**src/rtl/mac_pkg.sv**
```systemverilog
// rtl/mac_pkg.sv - shared fixed-point helpers for the MAC datapath
//
// Purpose: default widths and the rounding/saturation helpers used by the
// multiply-accumulate lanes and other fixed-point units.
// Ports: none (package).
//
// Helpers work on a 64-bit signed intermediate, so any width up to 63 bits
// can be rounded or clamped. Callers truncate the result to their own width.
package mac_pkg;

  localparam int MAC_DWIDTH = 16;
  localparam int MAC_FRAC   = 8;
  localparam int MAC_LANES  = 4;
  localparam int MAC_AWIDTH = 2 * MAC_DWIDTH;
  localparam int MAC_CWIDTH = 10;
  localparam int WIDE       = 64;

  typedef struct packed {
    logic            hit;
    logic [WIDE-1:0] val;
  } sat_t;

  // Round to nearest with ties away from zero, then drop frac bits.
  function automatic logic signed [WIDE-1:0] round_prod(input logic signed [WIDE-1:0] p,
                                                        input int frac);
    logic signed [WIDE-1:0] half;
    logic signed [WIDE-1:0] neg;
    half = 64'sd1 <<< (frac - 1);
    neg  = p[WIDE-1] ? 64'sd1 : 64'sd0;
    return (p + half - neg) >>> frac;
  endfunction

  // Clamp v to the signed range of 'width' bits; hit flags a clamp.
  function automatic sat_t sat(input logic signed [WIDE-1:0] v, input int width);
    logic signed [WIDE-1:0] hi;
    logic signed [WIDE-1:0] lo;
    sat_t s;
    hi = (64'sd1 <<< (width - 1)) - 64'sd1;
    lo = -(64'sd1 <<< (width - 1));
    if (v > hi) begin
      s.hit = 1'b1;
      s.val = hi;
    end else if (v < lo) begin
      s.hit = 1'b1;
      s.val = lo;
    end else begin
      s.hit = 1'b0;
      s.val = v;
    end
    return s;
  endfunction

endpackage

```
**src/rtl/mac_lane.sv**
```systemverilog
// rtl/mac_lane.sv - one lane of the multiply-accumulate datapath
//
// Purpose: S1 operand regs, S2 full product, S3 rounded product, S4
// accumulator with guard bits, output clamp and sticky saturation flag.
// Ports:
//   clk, reset   clock, synchronous active-high reset
//   en_i         global advance; every register holds when low
//   valid_i      S3 stage holds a valid beat
//   last_i       S3 beat is the final beat of its vector
//   first_i      S3 beat is the first beat of its vector (acc restarts)
//   x_i, w_i     lane operands entering S1
//   y_o          clamped dot-product of the last finished vector
//   sat_o        that result was clamped (acc or output)
module mac_lane
  import mac_pkg::*;
#(
  parameter int DWIDTH = MAC_DWIDTH,
  parameter int FRAC   = MAC_FRAC,
  parameter int AWIDTH = MAC_AWIDTH
) (
  input  logic              clk,
  input  logic              reset,
  input  logic              en_i,
  input  logic              valid_i,
  input  logic              last_i,
  input  logic              first_i,
  input  logic [DWIDTH-1:0] x_i,
  input  logic [DWIDTH-1:0] w_i,
  output logic [DWIDTH-1:0] y_o,
  output logic              sat_o
);

  localparam int PWIDTH = 2 * DWIDTH;
  localparam int RWIDTH = 2 * DWIDTH - FRAC;

  logic signed [DWIDTH-1:0] x_q, w_q;
  logic signed [PWIDTH-1:0] p_q, p_d;
  logic signed [RWIDTH-1:0] r_q, r_d;
  logic signed [AWIDTH-1:0] acc_q, acc_d;
  logic                     sticky_q, sticky_d;
  logic        [DWIDTH-1:0] y_q, y_d;
  logic                     sat_q, sat_d;

  logic signed [PWIDTH-1:0] x_ext, w_ext;
  logic signed [WIDE-1:0]   r_wide, base, sum;
  sat_t                     acc_s, out_s;
  logic                     lane_unused;

  always_comb begin
    x_ext    = PWIDTH'(x_q);
    w_ext    = PWIDTH'(w_q);
    p_d      = x_ext * w_ext;
    r_wide   = round_prod(WIDE'(p_q), FRAC);
    r_d      = r_wide[RWIDTH-1:0];
    // First beat of a vector ignores whatever the previous vector left in acc.
    base     = first_i ? '0 : WIDE'(acc_q);
    sum      = base + WIDE'(r_q);
    acc_s    = sat(sum, AWIDTH);
    acc_d    = acc_s.val[AWIDTH-1:0];
    out_s    = sat($signed(acc_s.val), DWIDTH);
    y_d      = out_s.val[DWIDTH-1:0];
    sticky_d = last_i ? 1'b0 : (sticky_q | acc_s.hit);
    sat_d    = sticky_q | acc_s.hit | out_s.hit;
  end

  assign lane_unused = ^{r_wide[WIDE-1:RWIDTH], out_s.val[WIDE-1:DWIDTH]};

  always_ff @(posedge clk) begin
    if (reset) begin
      x_q      <= '0;
      w_q      <= '0;
      p_q      <= '0;
      r_q      <= '0;
      acc_q    <= '0;
      sticky_q <= 1'b0;
      y_q      <= '0;
      sat_q    <= 1'b0;
    end else if (en_i) begin
      x_q <= x_i;
      w_q <= w_i;
      p_q <= p_d;
      r_q <= r_d;
      if (valid_i) begin
        acc_q    <= acc_d;
        sticky_q <= sticky_d;
        if (last_i) begin
          y_q   <= y_d;
          sat_q <= sat_d;
        end
      end
    end
  end

  assign y_o   = y_q;
  assign sat_o = sat_q;

endmodule

```
**src/rtl/mac_vec.sv**
```systemverilog
// rtl/mac_vec.sv - multi-lane fixed-point dot-product engine
//
// Purpose: LANES independent MAC lanes sharing one control path: handshake,
// valid/last shift chain, first-beat flag, beat counter, result register.
// Ports:
//   clk, reset    clock, synchronous active-high reset
//   in_valid_i    beat present on x_i/w_i/in_last_i
//   in_ready_o    beat accepted this cycle when in_valid_i is high
//   in_last_i     beat is the final element of its vector
//   x_i, w_i      lane i operand/weight at [i*DWIDTH +: DWIDTH]
//   out_valid_o   y_o/out_sat_o/out_len_o hold a finished result
//   out_ready_i   consumer takes the result this cycle
//   y_o           per-lane clamped dot-product, same packing as x_i
//   out_sat_o     per-lane clamp flag
//   out_len_o     beats in the finished vector, saturating
module mac_vec
  import mac_pkg::*;
#(
  parameter int DWIDTH = MAC_DWIDTH,
  parameter int FRAC   = MAC_FRAC,
  parameter int LANES  = MAC_LANES,
  parameter int AWIDTH = 2 * DWIDTH,
  parameter int CWIDTH = MAC_CWIDTH
) (
  input  logic                    clk,
  input  logic                    reset,
  input  logic                    in_valid_i,
  output logic                    in_ready_o,
  input  logic                    in_last_i,
  input  logic [LANES*DWIDTH-1:0] x_i,
  input  logic [LANES*DWIDTH-1:0] w_i,
  output logic                    out_valid_o,
  input  logic                    out_ready_i,
  output logic [LANES*DWIDTH-1:0] y_o,
  output logic [LANES-1:0]        out_sat_o,
  output logic [CWIDTH-1:0]       out_len_o
);

  logic              en, accept;
  logic              v1_q, v2_q, v3_q;
  logic              l1_q, l2_q, l3_q;
  logic              first_q;
  logic [CWIDTH-1:0] cnt_q, cnt_inc;
  logic [CWIDTH-1:0] out_len_q;
  logic              out_valid_q;

  // Whole pipeline stalls only when a finished result is waiting unread.
  assign en         = !out_valid_q || out_ready_i;
  assign in_ready_o = en;
  assign accept     = in_valid_i && en;
  assign cnt_inc    = (cnt_q == '1) ? cnt_q : cnt_q + CWIDTH'(1);

  always_ff @(posedge clk) begin
    if (reset) begin
      v1_q        <= 1'b0;
      v2_q        <= 1'b0;
      v3_q        <= 1'b0;
      l1_q        <= 1'b0;
      l2_q        <= 1'b0;
      l3_q        <= 1'b0;
      first_q     <= 1'b1;
      cnt_q       <= '0;
      out_len_q   <= '0;
      out_valid_q <= 1'b0;
    end else begin
      if (en) begin
        v1_q <= accept;
        l1_q <= accept && in_last_i;
        v2_q <= v1_q;
        l2_q <= l1_q;
        v3_q <= v2_q;
        l3_q <= l2_q;
        if (v3_q) begin
          first_q <= l3_q;
          if (l3_q) begin
            cnt_q     <= '0;
            out_len_q <= cnt_inc;
          end else begin
            cnt_q <= cnt_inc;
          end
        end
      end
      // A completing vector on the same edge as the read keeps out_valid high.
      if (en && v3_q && l3_q) begin
        out_valid_q <= 1'b1;
      end else if (out_ready_i) begin
        out_valid_q <= 1'b0;
      end
    end
  end

  for (genvar g = 0; g < LANES; g++) begin : g_lane
    mac_lane #(
      .DWIDTH(DWIDTH),
      .FRAC  (FRAC),
      .AWIDTH(AWIDTH)
    ) u_lane (
      .clk    (clk),
      .reset  (reset),
      .en_i   (en),
      .valid_i(v3_q),
      .last_i (l3_q),
      .first_i(first_q),
      .x_i    (x_i[g*DWIDTH +: DWIDTH]),
      .w_i    (w_i[g*DWIDTH +: DWIDTH]),
      .y_o    (y_o[g*DWIDTH +: DWIDTH]),
      .sat_o  (out_sat_o[g])
    );
  end

  assign out_valid_o = out_valid_q;
  assign out_len_o   = out_len_q;

endmodule

```
**config.mk**
```make
export PLATFORM = ihp-sg13g2
export DESIGN_NAME = mac_vec
export DESIGN_NICKNAME = d
export VERILOG_FILES = /design/src/rtl/mac_pkg.sv /design/src/rtl/mac_lane.sv /design/src/rtl/mac_vec.sv
export SDC_FILE = /design/constraint.sdc
export NUM_CORES = 2
export LEC_CHECK = 0
export BUFFER_PORTS_ARGS = -buffer_cell sg13g2_buf_2
export CAP_MARGIN = 20
export CORE_ASPECT_RATIO = 0.9
export CORE_MARGIN = 20
export CORE_UTILIZATION = 32
export CTS_BUF_LIST = sg13g2_buf_8
export DETAILED_ROUTE_END_ITERATION = 16
export PLACE_DENSITY = 0.52
export SLEW_MARGIN = 20
export SYNTH_ARGS = -nofsm -noshare
export SYNTH_HDL_FRONTEND = slang
export SYNTH_SLANG_ARGS = --single-unit
```
**constraint.sdc**
```tcl
create_clock -name clk -period 13.4 [get_ports clk]
set_clock_uncertainty 0.15 [all_clocks]
set_input_delay 0.67 -clock clk [delete_from_list [all_inputs] [get_ports clk]]
set_output_delay 0.67 -clock clk [all_outputs]
set_load 0.005 [all_outputs]
```
Word level (Yosys, flattened, before mapping)

Cells that the tools add are included.

$add $sub $neg: 13
Multipliers: 4
Order comparisons: 16
Equality and inequality tests: 1
Mux-type cells: 32
Bitwise operators: 8
Reduce and logical (&&, ||, !) cells: 9

Operator list:

| operator              | number |
|---|---|
| $mux 65               | 16 |
| $add 64x24->64        | 4 |
| $gt 64x16->1 const B  | 4 |
| $gt 64x32->1 const B  | 4 |
| $lt 64x16->1 const B  | 4 |
| $lt 64x32->1 const B  | 4 |
| $mux 64               | 4 |
| $add 32x9->32 const B | 4 |
| $mul 16x16->32        | 4 |
| $sub 32x32->32        | 4 |
| $mux 10               | 2 |
| $add 10x1->10 const B | 1 |
| $eq 10x10->1 const B  | 1 |
| $mux 1                | 10 |
| $or 1x1->1            | 8 |
| $logic_and 1x1->1     | 4 |
| $reduce_and 3->1      | 1 |
| $reduce_and 2->1      | 1 |
| $reduce_bool 2->1     | 1 |
| $logic_not 1->1       | 1 |
| $logic_or 1x1->1      | 1 |

Flip-flop bits (word level): 580
Bits of input ports: 133
Output and inout port bits: 80
Logic and storage cells: 125

Longest topological paths before layout

Word-level depth: 9
Depth in mapped cells: 42
Gate-level depth less buffers: 30

Hierarchy

From an unflattened synthesis, not the netlist that was laid out.

Cells, all modules: 13,713
Area, all modules: 159,509.2 µm²

Modules (own cells, without submodules):

| module   | instances | cells an instance | area an instance (µm²) | sequential area each (µm²) |
|---|---|---|---|---|
| mac_lane | 4         | 3,390             | 39,196.0               | 6,760.5 |
| mac_vec  | 1         | 153               | 2,725.2                | 1,371.7 |

Worst setup path after synthesis

Ideal clock, no wire load.

Path type: reg-to-reg
Start point: register g_lane[0].u_lane.acc_q[0]
End point: register g_lane[0].u_lane.y_q[10]
Setup time: 0.117 ns
Arrival: 4.074 ns
Required time: 13.133 ns
Slack: 9.059 ns
Cell stages (with the launch flop): 42
Buffers on the path: 13
Period minus slack after synthesis: 4.341 ns
Cells stage by stage: dfrbpq_1 > buf_4 > a21oi_1 > o21ai_1 > nand3_1 > a221oi_1 > o21ai_1 > buf_2 > a21oi_1 > o21ai_1 > a221oi_1 > buf_2 > nor3_1 > o21ai_1 > a21oi_2 > buf_4 > a221oi_1 > buf_4 > (+6 left out) > o21ai_1 > buf_4 > a21o_1 > a22oi_1 > buf_2 > and2_1 > buf_4 > nand2_1 > buf_8 > nand2_1 > nor4_1 > nand4_1 > o21ai_1 > nand2_1 > buf_4 > buf_8 > a21oi_2 > a21o_1

Cells in the longest elaborated chain, start to end: 8
Elaborated cells between the ends (all ways): 10
Those cells by class: 1 x add/sub; 4 x order compare; 5 x mux

RTL lines:

| what                   | line           | source |
|---|---|---|
| start, declared        | mac_lane.sv:39 | `logic signed [AWIDTH-1:0] acc_q, acc_d;` |
| start signal, assigned | mac_lane.sv:74 | `acc_q <= '0;` |
| start signal, assigned | mac_lane.sv:84 | `acc_q <= acc_d;` |
| $mux 64 *              | mac_lane.sv:56 | `base = first_i ? '0 : WIDE'(acc_q);` |
| $add 64x24->64 *       | mac_lane.sv:57 | `sum = base + WIDE'(r_q);` |
| $lt 64x32->1           | mac_pkg.sv:43  | `end else if (v < lo) begin` |
| $mux 65                | mac_pkg.sv:43  |  |
| $mux 65 *              | mac_pkg.sv:40  | `if (v > hi) begin` |
| $lt 64x16->1           | mac_pkg.sv:43  |  |
| $mux 65                | mac_pkg.sv:43  |  |
| $mux 65 *              | mac_pkg.sv:40  |  |
| end signal, assigned   | mac_lane.sv:87 | `y_q <= y_d;` |
| end, declared          | mac_lane.sv:41 | `logic [DWIDTH-1:0] y_q, y_d;` |

Every way passes the cells marked *; elsewhere a longest branch is shown, timed or not.
A chain may end at the register's enable or synchronous reset.

Worst setup path in the final report

Start point: register first_q
End point: register g_lane[3].u_lane.y_q[12]

Cells in the longest elaborated chain, start to end: 8
Elaborated cells between the ends (all ways): 10
Those cells by class: 1 x add/sub; 4 x order compare; 5 x mux

RTL lines:

| what                   | line           | source |
|---|---|---|
| start, declared        | mac_vec.sv:42  | `logic first_q;` |
| start signal, assigned | mac_vec.sv:74  | `first_q <= l3_q;` |
| $mux 64 *              | mac_lane.sv:56 |  |
| $add 64x24->64 *       | mac_lane.sv:57 |  |
| $lt 64x32->1           | mac_pkg.sv:43  |  |
| $mux 65                | mac_pkg.sv:43  |  |
| $mux 65 *              | mac_pkg.sv:40  |  |
| $lt 64x16->1           | mac_pkg.sv:43  |  |
| $mux 65                | mac_pkg.sv:43  |  |
| $mux 65 *              | mac_pkg.sv:40  |  |
| end signal, assigned   | mac_lane.sv:87 |  |
| end, declared          | mac_lane.sv:41 |  |

Marked as above.

==> metrics.md <==
| Metric | Value |
|---|---|
| Gr ovfl total | `0` |
| Tightest Hold Check Type | `register to register` |
| Antenna violations before repair | `2` |
| CTS max path bufs | `4` |
| Number of max-fanout violations in the final report | `0` |
| Inserted tap cell count | `0` |
| Clock network fraction of total power | `17.6%` |
| Worst Hold Margin | `0.1303 ns` |
| Row Count | `175` |
| Comb pwr share | `40.9%` |
| Cell type with the highest aggregate area in the netlist | `sg13g2_dfrbpq_1` |
| Number of buffers created by CTS | `104` |
| Fin crit period | `5.732 ns` |
| Final standard cell utilization of the core | `32.30%` |
| Switching power summed over all nets | `2.307 mW` |
| Boundary pin count | `213` |
| Std-Cell Core Area | `0.4899 mm^2` |
| Clock slew at the register clock pins of the worst setup and hold paths | `about 0.030 ns` |
| Power after layout | `6.702 mW` |
| Mux cell area share after synthesis | `0.4935%` |
| GP Congestion | `about 0.48` |
| Worst vdd ir | `approximately 4.4 mV` |
| Pwr/cell area | `approximately 42 mW/mm^2` |
| Max-slew violation count | `0` |
| Flop and latch count out of synthesis | `580` |
| Standby leakage power | `21090 nW` |
| Crit path max-delay cell type | `sg13g2_nor4_1` |
| Combined area of all synthesized cells | `0.1581 mm^2` |
| Class of the most critical setup path | `register to register` |
| Die height | `about 700 um` |
| Simple-gate share of the synthesized area | `30.15%` |
| Slew at the pin closest to its max-slew limit | `0.6982 ns` |
| Biggest area contributors in the synthesized netlist | `sg13g2_dfrbpq_1 (18%), sg13g2_xnor2_1 (17%), sg13g2_nand2_1 (11%)` |
| Critical path required time | `~14 ns` |
| Final Hold Fails | `0` |
| Drt via density | `5.910` |
| Maximum number of pins on one net before global-route repair | `9` |
| Number of global-route vias before repair | `~83000` |
| Total die area | `between 0.5 and 0.6 mm^2` |
| Initial core utilization | `roughly a third` |
| Final cell area excluding filler cells | `0.1582 mm^2` |
| Sequential cell area fraction in the yosys report | `17.97%` |
| Most common flop cell mapped by yosys | `sg13g2_dfrbpq_1` |
| R2R setup slack | `7.67 ns` |
| TritonCTS clock tree | `built` |
| Maximum frequency from static timing analysis | `174.5 MHz` |
| Syn_area_per_cell | `11.35 um^2` |
| Combinational family with the most area after synthesis | `simple AND/OR/NAND/NOR gates` |
| Overall global routing resource usage | `7.776%` |
| Hold bufs inserted after CTS | `0` |
| Clock sink count | `between 500 and 600` |
| Switching portion of total power | `approximately 34%` |
| Number of levels in the clock H-tree | `4` |
| Worst Setup Slack post-DPL | `7.679 ns` |
| Post-route antenna net violation count | `0` |
| Cell chosen for the clock root | `sg13g2_buf_8` |
| Total of warnings raised by yosys | `1` |
| Setup crit end kind | `register` |
| Area delta synth->final | `0.08635%` |
| Buffers inserted during post-CTS setup optimization | `0` |
| Dominant cell by count in the synthesized netlist | `sg13g2_nand2_1` |
| Parity-gate share of the synthesized area counting xor and xnor cells | `between 20 and 25%` |
| Count of endpoints failing setup in the final report | `0` |
| Clock network latency to the later pin of the worst-skew pair | `about 0.46 ns` |
| Number of optimization iterations in the first detailed-route pass | `5` |
| Violation count after the first detailed-route iteration | `3265` |
| Internal power component | `4.374 mW` |
| Share of the synthesized area in the top cell type | `between 10% and 20%` |
| Number of nets at the end of the flow | `between 10000 and 15000` |
| Period utilization | `between 40% and 50%` |
| Most prevalent standard cell on the critical path | `sg13g2_o21ai_1` |
| Tightest slew margin relative to the limit | `about 72%` |
| Routed wire length | `around 350000 um` |
| Placed cell count | `13890` |
| Critical path startpoint | `first_q` |
| Residual DRC | `0` |
| Number of buffers added on ports | `around 210` |
| Detailed-route wire length per cell | `~25 um` |
| Worst EP arrival | `5.90 ns` |
| Flop pwr share | `41.5%` |
| Post-synthesis cell count | `13930` |
| Kind of launch point of the worst setup path | `register` |
| Startpoint of the lowest-slack hold path | `g_lane[3].u_lane.y_o[6]` |
| Number of max-cap violations | `0` |
| Setup TNS Final | `0 ns` |
| Unrepaired setup endpoints after global routing | `no` |
| Maximum single-stage delay on the critical path | `0.61 ns` |
| Post-cts repair resize count | `0` |
| Sequential Area | `0.02841 mm^2` |
| Most instantiated cells after synthesis | `sg13g2_nand2_1 (2304), sg13g2_xnor2_1 (1856), sg13g2_nor2_1 (1352)` |
| Post-route non-filler standard cell count | `14020` |
| Detailed placer's ending HPWL | `around 290000 um` |
| Outcome | `complete, no violations` |
| Area of the multi-input gates | `0.1125 mm^2` |
| Horiz. Die Dim | `780.9 um` |
| Via count | `82860` |
| Share of layout cells above drive strength 1 | `2.661%` |
| Filler cell count in the final layout | `~34000` |
| Post-synthesis compound-gate area fraction | `a little under a fifth` |
| Count of distinct cell types in the synthesized netlist | `39` |
| Beginning of the worst register-to-register path | `first_q` |
| Max Fanout on Critical Path | `8` |
| First-pass GRT wire length | `533000 um` |
| Area after DPL | `0.1555 mm^2` |
| Slack of the critical path | `7.668 ns` |
-- flip-flops by register name (all words and copies together), names as in the netlist --
register	flops
g_lane.u_lane.x_q	64
v2_q	1
out_len_o	10
g_lane.u_lane.acc_q	128
g_lane.u_lane.r_q	96
g_lane.u_lane.sat_o	4
l3_q	1
l2_q	1
out_valid_o	1
cnt_q	10
l1_q	1
g_lane.u_lane.sticky_q	4
v3_q	1
first_q	1
g_lane.u_lane.w_q	64
g_lane.u_lane.p_q	128
v1_q	1
g_lane.u_lane.y_o	64
-- worst paths after layout --
path                               to  cells after the start
max          g_lane[3].u_lane.y_o[12]                     29
min           g_lane[3].u_lane.y_o[6]                      2
max reg2reg  g_lane[3].u_lane.y_o[12]                     29
min reg2reg   g_lane[3].u_lane.y_o[6]                      2
-- placed cells by master, fill, tap and decap left out, types with 4 or more instances in the layout --
| master | count |
|---|---|
| sg13g2_nand2_1 | 2304 |
| sg13g2_nand4_1 | 181 |
| sg13g2_and3_1 | 58 |
| sg13g2_nand3_1 | 253 |
| sg13g2_xor2_1 | 591 |
| sg13g2_nand3b_1 | 44 |
| sg13g2_nor4_1 | 54 |
| sg13g2_xnor2_1 | 1856 |
| sg13g2_o21ai_1 | 1342 |
| sg13g2_tiehi | 580 |
| sg13g2_inv_1 | 369 |
| sg13g2_buf_1 | 894 |
| sg13g2_dfrbpq_1 | 580 |
| sg13g2_nand2_2 | 10 |
| sg13g2_or3_1 | 30 |
| sg13g2_a221oi_1 | 104 |
| sg13g2_or4_1 | 11 |
| sg13g2_or2_1 | 313 |
| sg13g2_nor3_1 | 326 |
| sg13g2_a21oi_2 | 21 |
| sg13g2_nor2b_1 | 259 |
| sg13g2_a21oi_1 | 943 |
| sg13g2_buf_8 | 112 |
| sg13g2_and2_1 | 375 |
| sg13g2_nand2b_1 | 258 |
| sg13g2_a21o_1 | 250 |
| sg13g2_inv_4 | 4 |
| sg13g2_and4_1 | 20 |
| sg13g2_mux2_1 | 43 |
| sg13g2_a22oi_1 | 255 |
| sg13g2_buf_2 | 212 |
| sg13g2_nor2_1 | 1352 |
| sg13g2_nor3_2 | 4 |
-- critical path: cells and delay by family (launching register included) --
kind | cells | cell delay [ns]
flip-flops | 1 | 0.18
AO/OA/AOI/OAI | 12 | 2.03
buffers and inverters | 5 | 0.80
AND/OR/NAND/NOR | 12 | 2.44
-- layer usage --
| metal | global-route usage [%] | share of wire, % | up-vias | wire [um] |
|---|---|---|---|---|
| Metal5 | 0 | 0.016 | - | 56 |
| Metal4 | 0.04103 | 1.8 | 6 | 6154 |
| Metal3 | 14.48 | 50 | 963 | 172100 |
| Metal2 | 16.71 | 49 | 37130 | 168200 |
| Metal1 | - | - | 44770 | - |
-- logic make-up after synthesis --
| group | after synthesis |
|---|---|
| AO/OA/AOI/OAI | 2915 |
| XOR/XNOR | 2447 |
| buffers and inverters | 2088 |
| flip-flops | 580 |
| multiplexers | 43 |
| other | 1 |
| AND/OR/NAND/NOR | 5859 |
-- area by class of cell --
class	count	area share (%)
Inverter	364	1.253
Antenna cell	2	0.006880
Clock inverter	12	0.06422
Clock buffer	112	1.670
Sequential cell	580	17.96
Timing Repair Buffer	1106	5.316
Multi-Input combinational cell	11260	71.07
Tie cell	580	2.660
-- power by group through the flow --
stage / sequential, mW / combinational (mW) / clock, mW
final: 2.78 / 2.74 / 1.18
after global routing: 2.81 / 3.09 / 1.27
after global placement: 2.81 / 2.75 / 0
after detailed placement: 2.81 / 2.76 / 0
after floorplan: 2.68 / 2.44 / 0
after CTS: 2.78 / 2.77 / 1.20
Power figures use the tool's default switching activity.
